**config.mk**
```make
export PLATFORM = ihp-sg13g2
export DESIGN_NAME = pc_gen
export DESIGN_NICKNAME = d
export VERILOG_FILES = /design/src/rtl/pc_gen_pkg.sv /design/src/rtl/pc_redir_arb.sv /design/src/rtl/pc_gen.sv
export SDC_FILE = /design/constraint.sdc
export NUM_CORES = 1
export LEC_CHECK = 0
export BUFFER_PORTS_ARGS = -buffer_cell sg13g2_buf_2
export CAP_MARGIN = 10
export CORE_ASPECT_RATIO = 0.5
export CORE_MARGIN = 20
export CORE_UTILIZATION = 50
export CTS_CLUSTER_DIAMETER = 150
export DETAILED_ROUTE_END_ITERATION = 10
export GPL_ROUTABILITY_DRIVEN = 0
export HOLD_SLACK_MARGIN = 0.02
export PLACE_DENSITY_LB_ADDON = 0.25
export SLEW_MARGIN = 10
export SYNTH_ARGS = -nofsm -noshare
export SYNTH_HDL_FRONTEND = slang
export SYNTH_SLANG_ARGS = --single-unit
```
**constraint.sdc**
```tcl
create_clock -name clk -period 1.7 [get_ports clk]
set_input_delay 0.34 -clock clk [delete_from_list [all_inputs] [get_ports clk]]
set_output_delay 0.34 -clock clk [all_outputs]
set_load 0.02 [all_outputs]
```
**src/rtl/pc_gen_pkg.sv**
```systemverilog
// pc_gen_pkg: shared defaults, FSM state encoding and PC step sizes for pc_gen
package pc_gen_pkg;
  localparam int XLEN_DEF = 32;
  localparam logic [31:0] RESET_VEC_DEF = 32'h0000_0000;
  localparam int EPOCH_W_DEF = 2;
  localparam int STEP_RVC = 2;
  localparam int STEP_STD = 4;
  typedef enum logic [1:0] {BOOT, RUN, HALT} state_e;
endpackage

```
**src/rtl/pc_redir_arb.sv**
```systemverilog
// pc_redir_arb: fixed-priority redirect select (valid_i/target_i in; any_o, target_o, misalign_o out), channel 0 wins
module pc_redir_arb
  import pc_gen_pkg::*;
#(
  parameter int XLEN = XLEN_DEF,
  parameter int NUM_REDIR = 3,
  parameter int C_EXT = 0
) (
  input  logic [NUM_REDIR-1:0]      valid_i,
  input  logic [NUM_REDIR*XLEN-1:0] target_i,
  output logic                      any_o,
  output logic [XLEN-1:0]           target_o,
  output logic                      misalign_o
);
  always_comb begin
    target_o = '0;
    for (int k = NUM_REDIR - 1; k >= 0; k--)
      if (valid_i[k]) target_o = target_i[k*XLEN +: XLEN];
    any_o = |valid_i;
    misalign_o = (C_EXT != 0) ? target_o[0] : |target_o[1:0];
  end
endmodule

```
**src/rtl/pc_gen.sv**
```systemverilog
// pc_gen: fetch PC generator (clk, rst async active-low, redir_*_i, stall_i, fetch_*_i in; fetch_valid_o, pc_o, epoch_o, misalign_*_o out)
module pc_gen
  import pc_gen_pkg::*;
#(
  parameter int XLEN = XLEN_DEF,
  parameter logic [XLEN-1:0] RESET_VEC = RESET_VEC_DEF,
  parameter int NUM_REDIR = 3,
  parameter int EPOCH_W = EPOCH_W_DEF,
  parameter int C_EXT = 0
) (
  input  logic                      clk,
  input  logic                      rst,
  input  logic [NUM_REDIR-1:0]      redir_valid_i,
  input  logic [NUM_REDIR*XLEN-1:0] redir_target_i,
  input  logic                      stall_i,
  input  logic                      fetch_ready_i,
  input  logic                      fetch_rvc_i,
  output logic                      fetch_valid_o,
  output logic [XLEN-1:0]           pc_o,
  output logic [EPOCH_W-1:0]        epoch_o,
  output logic                      misalign_o,
  output logic [XLEN-1:0]           misalign_addr_o
);
  state_e st_q, st_d;
  logic [XLEN-1:0] pc_q, pc_d, maddr_q, maddr_d, tgt, step;
  logic [EPOCH_W-1:0] ep_q, ep_d;
  logic mis_q, mis_d, any, bad, fire;
  pc_redir_arb #(.XLEN(XLEN), .NUM_REDIR(NUM_REDIR), .C_EXT(C_EXT)) u_arb (
    .valid_i(redir_valid_i),
    .target_i(redir_target_i),
    .any_o(any),
    .target_o(tgt),
    .misalign_o(bad)
  );
  assign fetch_valid_o = (st_q == RUN) & ~stall_i;
  assign fire = fetch_valid_o & fetch_ready_i;
  always_comb begin
    step = (C_EXT != 0 && fetch_rvc_i) ? XLEN'(STEP_RVC) : XLEN'(STEP_STD);
    pc_d = any ? (bad ? pc_q : tgt) : fire ? pc_q + step : pc_q;
    ep_d = any ? ep_q + 1'b1 : ep_q;
    st_d = any ? (bad ? HALT : RUN) : (st_q == BOOT ? RUN : st_q);
    mis_d = any & bad;
    maddr_d = (any & bad) ? tgt : maddr_q;
  end
  always_ff @(posedge clk or negedge rst) begin
    if (!rst) begin
      st_q <= BOOT;
      pc_q <= RESET_VEC;
      ep_q <= '0;
      mis_q <= 1'b0;
      maddr_q <= '0;
    end else begin
      st_q <= st_d;
      pc_q <= pc_d;
      ep_q <= ep_d;
      mis_q <= mis_d;
      maddr_q <= maddr_d;
    end
  end
  assign pc_o = pc_q;
  assign epoch_o = ep_q;
  assign misalign_o = mis_q;
  assign misalign_addr_o = maddr_q;
endmodule

```
==> results.txt, run 1 <==
----------------------------------------------------
[Synth]
  Area leader, netlist ... sg13g2_dfrbpq_1
  Cell with the most instances after synthesis ... sg13g2_o21ai_1
  Number of distinct library cells after synthesis ... 31
  Synthesis Warnings ... 1
  Most common library cells after synthesis ... sg13g2_o21ai_1, sg13g2_dfrbpq_1, sg13g2_nand2_1, sg13g2_inv_1, sg13g2_a21oi_1
  Mean area per synthesized cell ... 14.8 µm²
  Top cell type's share of synthesized area ... 43.0%
  Sequential area share after synthesis ... 43.0%
  Biggest area contributors in the synthesized netlist ... sg13g2_dfrbpq_1, sg13g2_o21ai_1, sg13g2_nand2_1
  Dominant register cell in the synthesized netlist ... sg13g2_dfrbpq_1
  Synthesized Nets ... 635
  Synth Cell Area ... slightly below 8000 µm²
  Number of storage elements in the synthesis netlist ... 69
  Cell count after synthesis ... around 530

[Timing]
  Min cycle time layout ... 1490 ps
  Hold Slack ... 270 ps
  Highest clock rate ... between 600 and 700 MHz
  Unrepaired setup endpoints after global routing ... no
  Max-slew headroom ... roughly 84%
  Sum Neg Setup Slack ... 0 ps
  Skew final ... 4.48 ps
  Slew at the pin with the worst max-slew slack ... 394 ps
  Fin. Hold Viols ... 0
  Pins over their fanout limit ... 1
  Final Max Slew Viols ... 0
  Number of setup violations in the final report ... 0
  Period utilisation layout ... just under 90%

[Placed design]
  Number of buffers added on ports ... 170
  Sum of net half-perimeters after detailed placement ... 16.9 mm

[Clocking]
  # hold bufs at CTS ... 0
  Number of buffers inserted during clock tree synthesis ... 17
  Clk Latency, worst-skew pair ... slightly below 300 ps
  Post CTS Setup Buffer Count ... 0
  # H-tree levels ... 4
  Max clock buf depth ... 2
  Clock slew seen by the registers of the worst setup and hold paths ... 30 ps
  Clock tree from TritonCTS ... built
  Quantity of gates resized following cts ... 0
  Root Buffer ... sg13g2_buf_8
  Clock net sink count ... 69

[Layout]
  Core utilization of the finished layout ... a little over two thirds
  Fraction of layout cells with a size suffix above 1 ... 26.2%
  Area delta synth->final ... 32.5%
  Filler cells ... 722
  Final Net Count ... 861
  Number of antenna repair diodes ... 0
  Sequential cell area in the final layout ... 3380 µm²
  Area occupied by multi-input gates ... 3860 µm²

[Route]
  Number of vias per cell after detailed routing ... slightly below 6
  Final wirelength ... between 20 and 25 mm
  Drt drc ... 0
  Number of routed nets with antenna violations ... 0
  First-pass iteration count of the detailed router ... 4
  Metal3 wire length ... 9.63 mm
  Top layer in use ... Metal4
  Total number of vias ... 4464
  Count of routing violations after the opening detailed-route iteration ... 185
  Sum of Metal4 wire segment lengths after detailed routing ... 405 µm
  Routed length on Metal2 ... 10.5 mm
  Routed wire per std cell ... 26.9 µm

[Setup path]
  CP arrival ... 1670 ps
  Startpoint-to-endpoint class of the critical path ... register to register
  Worst Setup Start Kind ... register
  Critical-path maximum fanout ... 7
  Worst Path Required ... approximately 1900 ps
  Type of destination of the critical path ... register

[Job]
  Number of max-cap violations ... 0

[Global route]
  Grt ovf ... 0
  Global-route usage over all layers ... about 10%
  Maximum number of pins on one net before global-route repair ... 17
  Initial antenna violation count ... 0
  Number of global-route vias before repair ... 4664
  Wire length of the first global-routing pass ... around 31 mm

[Die]
  Die Height ... approximately 130 µm
  Starting density of the core ... 53.5%
  Number of top-level pins ... 172
  Area of the core region ... 14700 µm²
  Chip Width ... 217 µm
  Tap Cells ... 0
  Area of the die ... 27900 µm²
  # rows ... 22

[Run status]
  Violations in the final reports ... fanout limit
  Run status ... finished, violations left

[Pwr]
  Cell Pwr Density ... 563 nW/µm²
  Static leakage ... 342 nW
  VDD IR-drop max ... 16.0 mV

[Hold path]
  Class of the most critical hold timing path ... register to register

----------------------------------------------------
==> cell type report <==
class	instances	share of cell area [%]
clock buffer	17	7.20
clock inverter	11	0.576
inverter	30	1.62
multi-input combinational	386	37.1
sequential	69	32.5
timing repair buffer	253	21.0
==> per-stage QoR <==
stage	instances	cell area, µm²	total power, W	setup slack [ps]
6_report	766	10400	0.00585	214
2_1_floorplan	531	7850	0.00336	403
5_1_grt	766	10400	0.00607	130
4_1_cts	766	10400	0.00589	237
3_3_place_gp	738	9590	0.00382	124
3_5_place_dp	738	9590	0.00386	123
==> report_power, final <==
group / switching (W) / internal, W / total, W
clock network: 0.000588 / 0.00143 / 0.00201
logic: 0.000605 / 0.000463 / 0.00107
registers: 0.000198 / 0.00257 / 0.00277
==> kinds of logic (layout without fill, tap and decap cells) <==
kind of cell | Yosys count | in the layout | share of synthesized area, %
AND/OR/NAND/NOR | 211 | 211 | 24.4
AO/OA/AOI/OAI | 153 | 153 | 19.7
buffers and inverters | 76 | 311 | 7.85
flip-flops | 69 | 69 | 43.0
multiplexers | 20 | 20 | 4.62
XOR/XNOR | 2 | 2 | 0.370
==> worst max-delay path, cell delays in order (launching register included) <==
cell	delay (ps)
sg13g2_dfrbpq_1	260
sg13g2_and4_1	190
sg13g2_buf_1	150
sg13g2_and4_1	300
sg13g2_nand4_1	170
sg13g2_a221oi_1	180
sg13g2_or3_1	120
==> routing by layer <==
metal | track usage (%) | vias up
Metal3 | 16.6 | 83
Metal1 | - | 2383
Metal4 | 0 | 0
Metal2 | 23.9 | 1998
Metal5 | 0 | -
==> final timing paths <==
kind | from | end | slack [ps] | cells after the start
max | pc_o[3]$_DFFE_PN0P_ | pc_o[30]$_DFFE_PN0P_ | 210 | 6
min | pc_o[0]$_DFFE_PN0P_ | pc_o[0]$_DFFE_PN0P_ | 270 | 1
max reg2reg | pc_o[3]$_DFFE_PN0P_ | pc_o[30]$_DFFE_PN0P_ | 210 | 6
min reg2reg | pc_o[0]$_DFFE_PN0P_ | pc_o[0]$_DFFE_PN0P_ | 270 | 1
max in group asynchronous | rst | misalign_addr_o[10]$_DFFE_PN0P_ | 900 | 3
min in group asynchronous | rst | misalign_addr_o[19]$_DFFE_PN0P_ | 290 | 1
==> registers in the layout, summed over array words and instances (netlist names) <==
name	flops
epoch_o	2
misalign_o	1
misalign_addr_o	32
st_q	2
pc_o	32
==> layout by cell type (no fill, tap or decap) <==
cell type,instances
sg13g2_a21o_1,19
sg13g2_a21oi_1,28
sg13g2_a221oi_1,9
sg13g2_a22oi_1,24
sg13g2_and2_1,13
sg13g2_and3_1,1
sg13g2_and3_2,2
sg13g2_and4_1,4
sg13g2_buf_1,75
sg13g2_buf_16,16
sg13g2_buf_2,176
sg13g2_buf_8,3
sg13g2_dfrbpq_1,69
sg13g2_inv_1,40
sg13g2_inv_4,1
sg13g2_mux2_1,20
sg13g2_nand2_1,69
sg13g2_nand2b_1,7
sg13g2_nand3_1,15
sg13g2_nand3b_1,11
sg13g2_nand4_1,13
sg13g2_nor2_1,15
sg13g2_nor2_2,1
sg13g2_nor2b_1,25
sg13g2_nor3_1,16
sg13g2_nor4_1,9
sg13g2_nor4_2,2
sg13g2_o21ai_1,73
sg13g2_or2_1,4
sg13g2_or3_1,4
sg13g2_xnor2_1,2
Power figures use the tool's default switching activity.
==> run 2, diff against run 1 <==
--- a/config.mk
+++ b/config.mk
@@ -7,7 +7,6 @@
 export LEC_CHECK = 0
 export BUFFER_PORTS_ARGS = -buffer_cell sg13g2_buf_2
 export CAP_MARGIN = 10
-export CORE_ASPECT_RATIO = 0.5
 export CORE_MARGIN = 20
 export CORE_UTILIZATION = 50
 export CTS_CLUSTER_DIAMETER = 150
==> constraint.sdc (replaced) <==
create_clock -name clk -period 1.9 [get_ports clk]
set_input_delay 0.38 -clock clk [delete_from_list [all_inputs] [get_ports clk]]
set_output_delay 0.38 -clock clk [all_outputs]
set_load 0.02 [all_outputs]
==> run 2 against run 1 <==
Compared with the run above: the run still ends with fanout limit unresolved; hold slack improved by 1.0 ps; critical path depth rose by 1; utilization fell by 4.7 points; global-route usage rose by 0.47 points; highest routed layer is now Metal5.
==> results.txt, run 2 (same netlist as run 1, synthesis figures left out) <==
----------------------------------------------------
[Die]
  Starting density of the core ... 52.0%
  Number of top-level pins ... 172
  # rows ... 32
  Chip Width ... 165 µm
  Tap Cells ... 0
  Die Height ... roughly 170 µm
  Area of the die ... 27300 µm²
  Area of the core region ... 15100 µm²

[Pwr]
  Static leakage ... 383 nW
  Cell Pwr Density ... 450 nW/µm²
  VDD IR-drop max ... around 8 mV

[Route]
  Sum of Metal4 wire segment lengths after detailed routing ... 764 µm
  Routed length on Metal2 ... slightly above 10 mm
  Drt drc ... 0
  Total number of vias ... approximately 4.6k
  Count of routing violations after the opening detailed-route iteration ... ~350
  Routed wire per std cell ... between 20 and 30 µm
  Number of routed nets with antenna violations ... 0
  Number of vias per cell after detailed routing ... 6.05
  Top layer in use ... Metal5
  Final wirelength ... 20.9 mm
  First-pass iteration count of the detailed router ... 4
  Metal3 wire length ... 9.96 mm

[Setup path]
  Startpoint-to-endpoint class of the critical path ... register to register
  Peak per-stage delay on the critical path ... 290 ps
  Depth of the most critical reg-to-reg path ... 7
  Cell repeated most along the worst path ... sg13g2_buf_1
  Cell chain of the critical path ... and4_1, nand4_1, buf_1, buf_1, nor2_1, a21o_1, nand3_1
  Type of destination of the critical path ... register
  Worst Path Required ... ~2100 ps
  Worst Setup Start Kind ... register
  Critical-path maximum fanout ... 8
  Slowest library cell on the worst path ... sg13g2_and4_1
  Worst R2R Setup Slack ... 300 ps
  CP arrival ... 1800 ps

[Timing]
  Slew at the pin with the worst max-slew slack ... 457 ps
  Final Max Slew Viols ... 0
  Skew final ... 3.96 ps
  Period utilisation layout ... 84.1%
  Unrepaired setup endpoints after global routing ... no
  Number of setup violations in the final report ... 0
  Final worst-path setup slack ... 301 ps
  Sum Neg Setup Slack ... 0 ps
  Fin. Hold Viols ... 0
  Highest clock rate ... 625 MHz
  Hold Slack ... around 270 ps
  Pins over their fanout limit ... 1
  Max-slew headroom ... about four fifths
  Min cycle time layout ... 1600 ps

[Clocking]
  Clock net sink count ... 69
  # hold bufs at CTS ... 0
  Root Buffer ... sg13g2_buf_4
  Clock tree from TritonCTS ... built
  Quantity of gates resized following cts ... 0
  Number of buffers inserted during clock tree synthesis ... 17
  Post CTS Setup Buffer Count ... 0
  Max clock buf depth ... 2
  # H-tree levels ... 4
  Clk Latency, worst-skew pair ... 330 ps
  Clock slew seen by the registers of the worst setup and hold paths ... 30 ps

[Layout]
  Leading cell type in the layout, fill and taps excluded ... sg13g2_buf_2
  Final non-filler cell area ... 9980 µm²
  Core utilization of the finished layout ... 66.1%
  Area delta synth->final ... 27.1%
  Fraction of layout cells with a size suffix above 1 ... 26.6%
  Number of antenna repair diodes ... 0
  Most frequent cells in the layout ... sg13g2_buf_2, sg13g2_o21ai_1, sg13g2_nand2_1, sg13g2_dfrbpq_1, sg13g2_buf_1
  Final Net Count ... approximately 850

[Placed design]
  Number of buffers added on ports ... between 150 and 200
  Sum of net half-perimeters after detailed placement ... 17.3 mm
  Post-place setup slack ... 167 ps
  Dpl cell area ... 9530 µm²

[Global route]
  Initial antenna violation count ... 0
  Global-route usage over all layers ... 10.4%
  Grt ovf ... 0
  Number of global-route vias before repair ... roughly 4.6k
  Maximum number of pins on one net before global-route repair ... 17
  Wire length of the first global-routing pass ... 31.5 mm

[Hold path]
  Worst hold path stage count ... 1
  Class of the most critical hold timing path ... register to register

[Job]
  Number of max-cap violations ... 0

[Run status]
  Run status ... finished, violations left
  Violations in the final reports ... fanout limit

----------------------------------------------------
==> run 2: cell types whose count changed in the layout (fill, tap and decap cells not counted), sizes merged <==
cell	change
buf	-8
==> run 2: path summary, 6_finish.rpt <==
check / to / from
min in group asynchronous: misalign_addr_o[5]$_DFFE_PN0P_ / rst
max in group asynchronous: misalign_addr_o[31]$_DFFE_PN0P_ / rst
setup reg to reg: pc_o[26]$_DFFE_PN0P_ / pc_o[3]$_DFFE_PN0P_
hold / removal: pc_o[1]$_DFFE_PN0P_ / pc_o[1]$_DFFE_PN0P_
hold reg to reg: pc_o[1]$_DFFE_PN0P_ / pc_o[1]$_DFFE_PN0P_
setup / recovery: pc_o[26]$_DFFE_PN0P_ / pc_o[3]$_DFFE_PN0P_
==> run 2: power by group <==
part           switching, W  total (W)  internal (W)
clock network      0.000416    0.00107      0.000651
registers          0.000174    0.00247       0.00230
logic              0.000542   0.000951      0.000409
==> run 2: stage by stage <==
step | total power, W | std cells
after floorplan | 0.00301 | 531
after global placement | 0.00341 | 730
after detailed placement | 0.00344 | 730
after CTS | 0.00452 | 758
after global routing | 0.00469 | 758
final | 0.00449 | 758
==> run 2: area by class of cell <==
cell class,instances,area (µm²)
Timing Repair Buffer,245,2120
Fill cell,777,5110
Multi-Input combinational cell,386,3860
Inverter,30,169
Clock inverter,11,59.9
Sequential cell,69,3380
Clock buffer,17,392
==> run 2: critical path, delay by kind of cell, from the launching register on <==
kind	cells	cell delay, ps
AO/OA/AOI/OAI	1	150
flip-flops	1	240
buffers and inverters	2	330
AND/OR/NAND/NOR	4	750
==> run 2: routing by layer <==
| layer | track usage [%] | up-vias |
|---|---|---|
| Metal5 | 0 | - |
| Metal3 | 17.9 | 172 |
| Metal2 | 24.1 | 2041 |
| Metal4 | 0.101 | 8 |
| Metal1 | - | 2368 |
==> run 3, diff against run 2 <==
--- a/config.mk
+++ b/config.mk
@@ -5,10 +5,11 @@
 export SDC_FILE = /design/constraint.sdc
 export NUM_CORES = 1
 export LEC_CHECK = 0
+export ABC_AREA = 1
 export BUFFER_PORTS_ARGS = -buffer_cell sg13g2_buf_2
 export CAP_MARGIN = 10
 export CORE_MARGIN = 20
-export CORE_UTILIZATION = 50
+export CORE_UTILIZATION = 45
 export CTS_CLUSTER_DIAMETER = 150
 export DETAILED_ROUTE_END_ITERATION = 10
 export GPL_ROUTABILITY_DRIVEN = 0
==> constraint.sdc (replaced) <==
create_clock -name clk -period 1.4 [get_ports clk]
set_input_delay 0.28 -clock clk [delete_from_list [all_inputs] [get_ports clk]]
set_output_delay 0.28 -clock clk [all_outputs]
set_load 0.02 [all_outputs]
==> run 3 against run 2 <==
Compared with the run above: the flow finishes with violations (fanout limit, setup timing); register-to-register slack worse by 1100 ps; clock-buffer cell count up 4; synthesized area down 14%; cell count down 3.8%; critical path type unchanged; first-iteration DRC count down 19%; highest routed layer is now Metal4; synthesized cell count down 19%.
==> results.txt, run 3 <==
----------------------------------------------------
[Run status]
  Run status ... finished, violations left
  Violations in the final reports ... fanout limit, setup timing

[Route]
  Count of routing violations after the opening detailed-route iteration ... 286
  Drt drc ... 0
  Final wirelength ... slightly below 20 mm
  Total number of vias ... between 4k and 5k
  Number of routed nets with antenna violations ... 0
  First-pass iteration count of the detailed router ... 4
  Routed wire per std cell ... about 27 µm
  Number of vias per cell after detailed routing ... 5.59

[Timing]
  Final Max Slew Viols ... 0
  Pins over their fanout limit ... 1
  Final worst-path setup slack ... -800 ps
  Number of setup violations in the final report ... 17
  Max-slew headroom ... 90.5%
  Slew at the pin with the worst max-slew slack ... 239 ps
  Unrepaired setup endpoints after global routing ... yes
  Hold Slack ... 177 ps
  Fin. Hold Viols ... 0
  Min cycle time layout ... 2200 ps
  Period utilisation layout ... 157%
  Skew final ... ~6.5 ps
  Highest clock rate ... 455 MHz

[Synth]
  Mean area per synthesized cell ... about 16 µm²
  Area leader, netlist ... sg13g2_dfrbpq_1
  Most common library cells after synthesis ... sg13g2_dfrbpq_1, sg13g2_nand2_1, sg13g2_a22oi_1, sg13g2_inv_1, sg13g2_o21ai_1
  Sequential area share after synthesis ... 50.1%
  Synthesized Nets ... 536
  Biggest area contributors in the synthesized netlist ... sg13g2_dfrbpq_1, sg13g2_a22oi_1, sg13g2_mux2_1
  Cell with the most instances after synthesis ... sg13g2_dfrbpq_1
  Cell count after synthesis ... 432
  Dominant register cell in the synthesized netlist ... sg13g2_dfrbpq_1
  Top cell type's share of synthesized area ... 50.1%
  Number of distinct library cells after synthesis ... 21
  Synthesis Warnings ... 1
  Synth Cell Area ... 6740 µm²
  Number of storage elements in the synthesis netlist ... 69

[Placed design]
  Sum of net half-perimeters after detailed placement ... 16.0 mm
  Dpl cell area ... 9040 µm²
  Number of buffers added on ports ... 170

[Setup path]
  Worst Setup Start Kind ... register
  Crit. Startpoint ... pc_o[3]$_DFFE_PN0P_
  Reg-to-reg critical path startpoint ... pc_o[3]$_DFFE_PN0P_
  CP arrival ... 2400 ps
  Crit Reg-Reg Endpoint ... pc_o[30]$_DFFE_PN0P_
  Slowest library cell on the worst path ... sg13g2_dfrbpq_2
  Worst R2R Setup Slack ... -800 ps
  Buffers & Inverters on Critical Path ... 2
  Kind of cell adding the most delay to the critical path ... simple AND/OR/NAND/NOR gates
  CP Capture Point ... pc_o[30]$_DFFE_PN0P_
  Cell repeated most along the worst path ... sg13g2_nor3_2
  Depth of the most critical reg-to-reg path ... 17
  Peak per-stage delay on the critical path ... 190 ps
  Startpoint-to-endpoint class of the critical path ... register to register
  Critical-path maximum fanout ... 3
  Type of destination of the critical path ... register
  Cell chain of the critical path ... nand2_2, nor3_2, nand4_1, buf_1, nor3_2, nand4_1, nor3_2, nand4_1, nor3_2, nand4_1, nor3_2, nand3_1, nor3_2, inv_1, nand2_2, nand3_1, a22oi_1
  Critical Path Stages ... 17
  Worst Path Required ... approximately 1600 ps

[Clocking]
  Root Buffer ... sg13g2_buf_4
  Max clock buf depth ... 2
  # H-tree levels ... 4
  Number of buffers inserted during clock tree synthesis ... 17
  Clock tree from TritonCTS ... built
  # hold bufs at CTS ... 0
  Clock net sink count ... just under 70
  Clock slew seen by the registers of the worst setup and hold paths ... 30 ps
  Clk Latency, worst-skew pair ... approximately 330 ps

[Layout]
  Final non-filler cell area ... 9640 µm²
  Filler cells ... around 700
  Area delta synth->final ... 43.0%
  Leading cell type in the layout, fill and taps excluded ... sg13g2_buf_2
  Area occupied by multi-input gates ... 2920 µm²
  Most frequent cells in the layout ... sg13g2_buf_2, sg13g2_buf_1, sg13g2_dfrbpq_1, sg13g2_a22oi_1, sg13g2_inv_1
  Number of antenna repair diodes ... 0
  Final Net Count ... 820
  Fraction of layout cells with a size suffix above 1 ... 33.3%
  Sequential cell area in the final layout ... 3390 µm²

[Pwr]
  Sum of internal, switching and leakage power ... 0.00618 W
  VDD IR-drop max ... ~16 mV
  Cell Pwr Density ... 641 nW/µm²
  Static leakage ... 358 nW

[Die]
  Area of the die ... approximately 26000 µm²
  Area of the core region ... 14300 µm²
  # rows ... 31
  Number of top-level pins ... between 150 and 200
  Tap Cells ... 0
  Starting density of the core ... 47.2%
  Chip Width ... 162 µm
  Die Height ... 162 µm

[Global route]
  Initial antenna violation count ... 0
  Grt ovf ... 0
  Number of global-route vias before repair ... 4255
  Global-route usage over all layers ... roughly 9.9%
  Wire length of the first global-routing pass ... 29.3 mm
  Maximum number of pins on one net before global-route repair ... 17

[Hold path]
  Hold path startpoint ... redir_target_i[0]
  Class of the most critical hold timing path ... input pin to register

[Job]
  Number of max-cap violations ... 0

----------------------------------------------------
## run 3: cell count changes in the layout (fill, tap and decap cells not counted), sizes merged, moves of 9 or more
cell    change
a21oi      -16
nor2b      -24
and2       -13
nand4       -9
nand3b     -10
mux2       +10
o21ai      -30
inv        +20
buf        +51
a221oi      -9
a22oi      +35
nor4       -11
nor2       +20
a21o       -17
## run 3: tightest hold or removal path, delay by kind of cell
family	cells	cell delay (ps)
buffers and inverters	1	50
AOI/OAI and AO/OA	2	120
## run 3: layout make-up
type / count / area share, %
Clock buffer: 21 / 4.37
Sequential cell: 69 / 35.1
Multi-Input combinational cell: 286 / 30.3
Timing Repair Buffer: 292 / 26.6
Clock inverter: 11 / 0.621
Inverter: 50 / 2.92
## run 3: what timing repair did
action | CTS | global route
setup buffers | 37 | 5
resized for setup | 8 | 14
hold endpoints to repair | 0 | 0
setup endpoints to repair | 15 | 21
pin swaps | 11 | 12
## run 3: logic make-up (layout without fill, tap and decap cells)
logic type                Yosys count  count (layout)  synth area share, %
and+or+nand+nor                   138             138                 16.8
AOI/OAI and AO/OA                 116             116                 17.3
buffers and inverters              77             374                 7.32
DFF                                69              69                 50.1
muxes                              30              30                 8.07
xor gates and xnor gates            2               2                0.431
## run 3: worst min-delay path by stage
stage | depth (start not counted) | to | slack [ps]
global route | 3 | misalign_addr_o[0]$_DFFE_PN0P_ | 150
floorplan | 2 | st_q[0]$_DFFE_PN0P_ | 280
CTS | 3 | misalign_addr_o[0]$_DFFE_PN0P_ | 170
finish | 3 | misalign_addr_o[0]$_DFFE_PN0P_ | 180
detailed placement | 2 | pc_o[1]$_DFFE_PN0P_ | 260
global placement | 2 | pc_o[0]$_DFFE_PN0P_ | 260
## run 3: power breakdown
part	switching (W)	internal (W)	total, W
Combinational	0.000789	0.000612	0.00140
Sequential	0.000143	0.00312	0.00326
Clock	0.000597	0.000916	0.00151
Total	0.00153	0.00465	0.00618
## run 3: through the flow
stage / util, % / cells / setup TNS [ps] / worst slack [ps]
detailed placement: 63.2 / 687 / -6360 / -721
finish: 67.5 / 729 / -7850 / -800
floorplan: - / 432 / -7800 / -941
global placement: 63.2 / 687 / -5100 / -612
global route: 67.5 / 729 / -11370 / -1020
CTS: 68.2 / 748 / -9420 / -726
## run 3: layer usage
| layer | track usage, % | routed length (µm) | up-vias | part of all wire (%) |
|---|---|---|---|---|
| Metal5 | 0 | 0 | - | 0 |
| Metal4 | 0.174 | 571 | 0 | 2.9 |
| Metal3 | 15.3 | 8450 | 108 | 44 |
| Metal2 | 25.5 | 10400 | 1841 | 53 |
| Metal1 | - | - | 2124 | - |
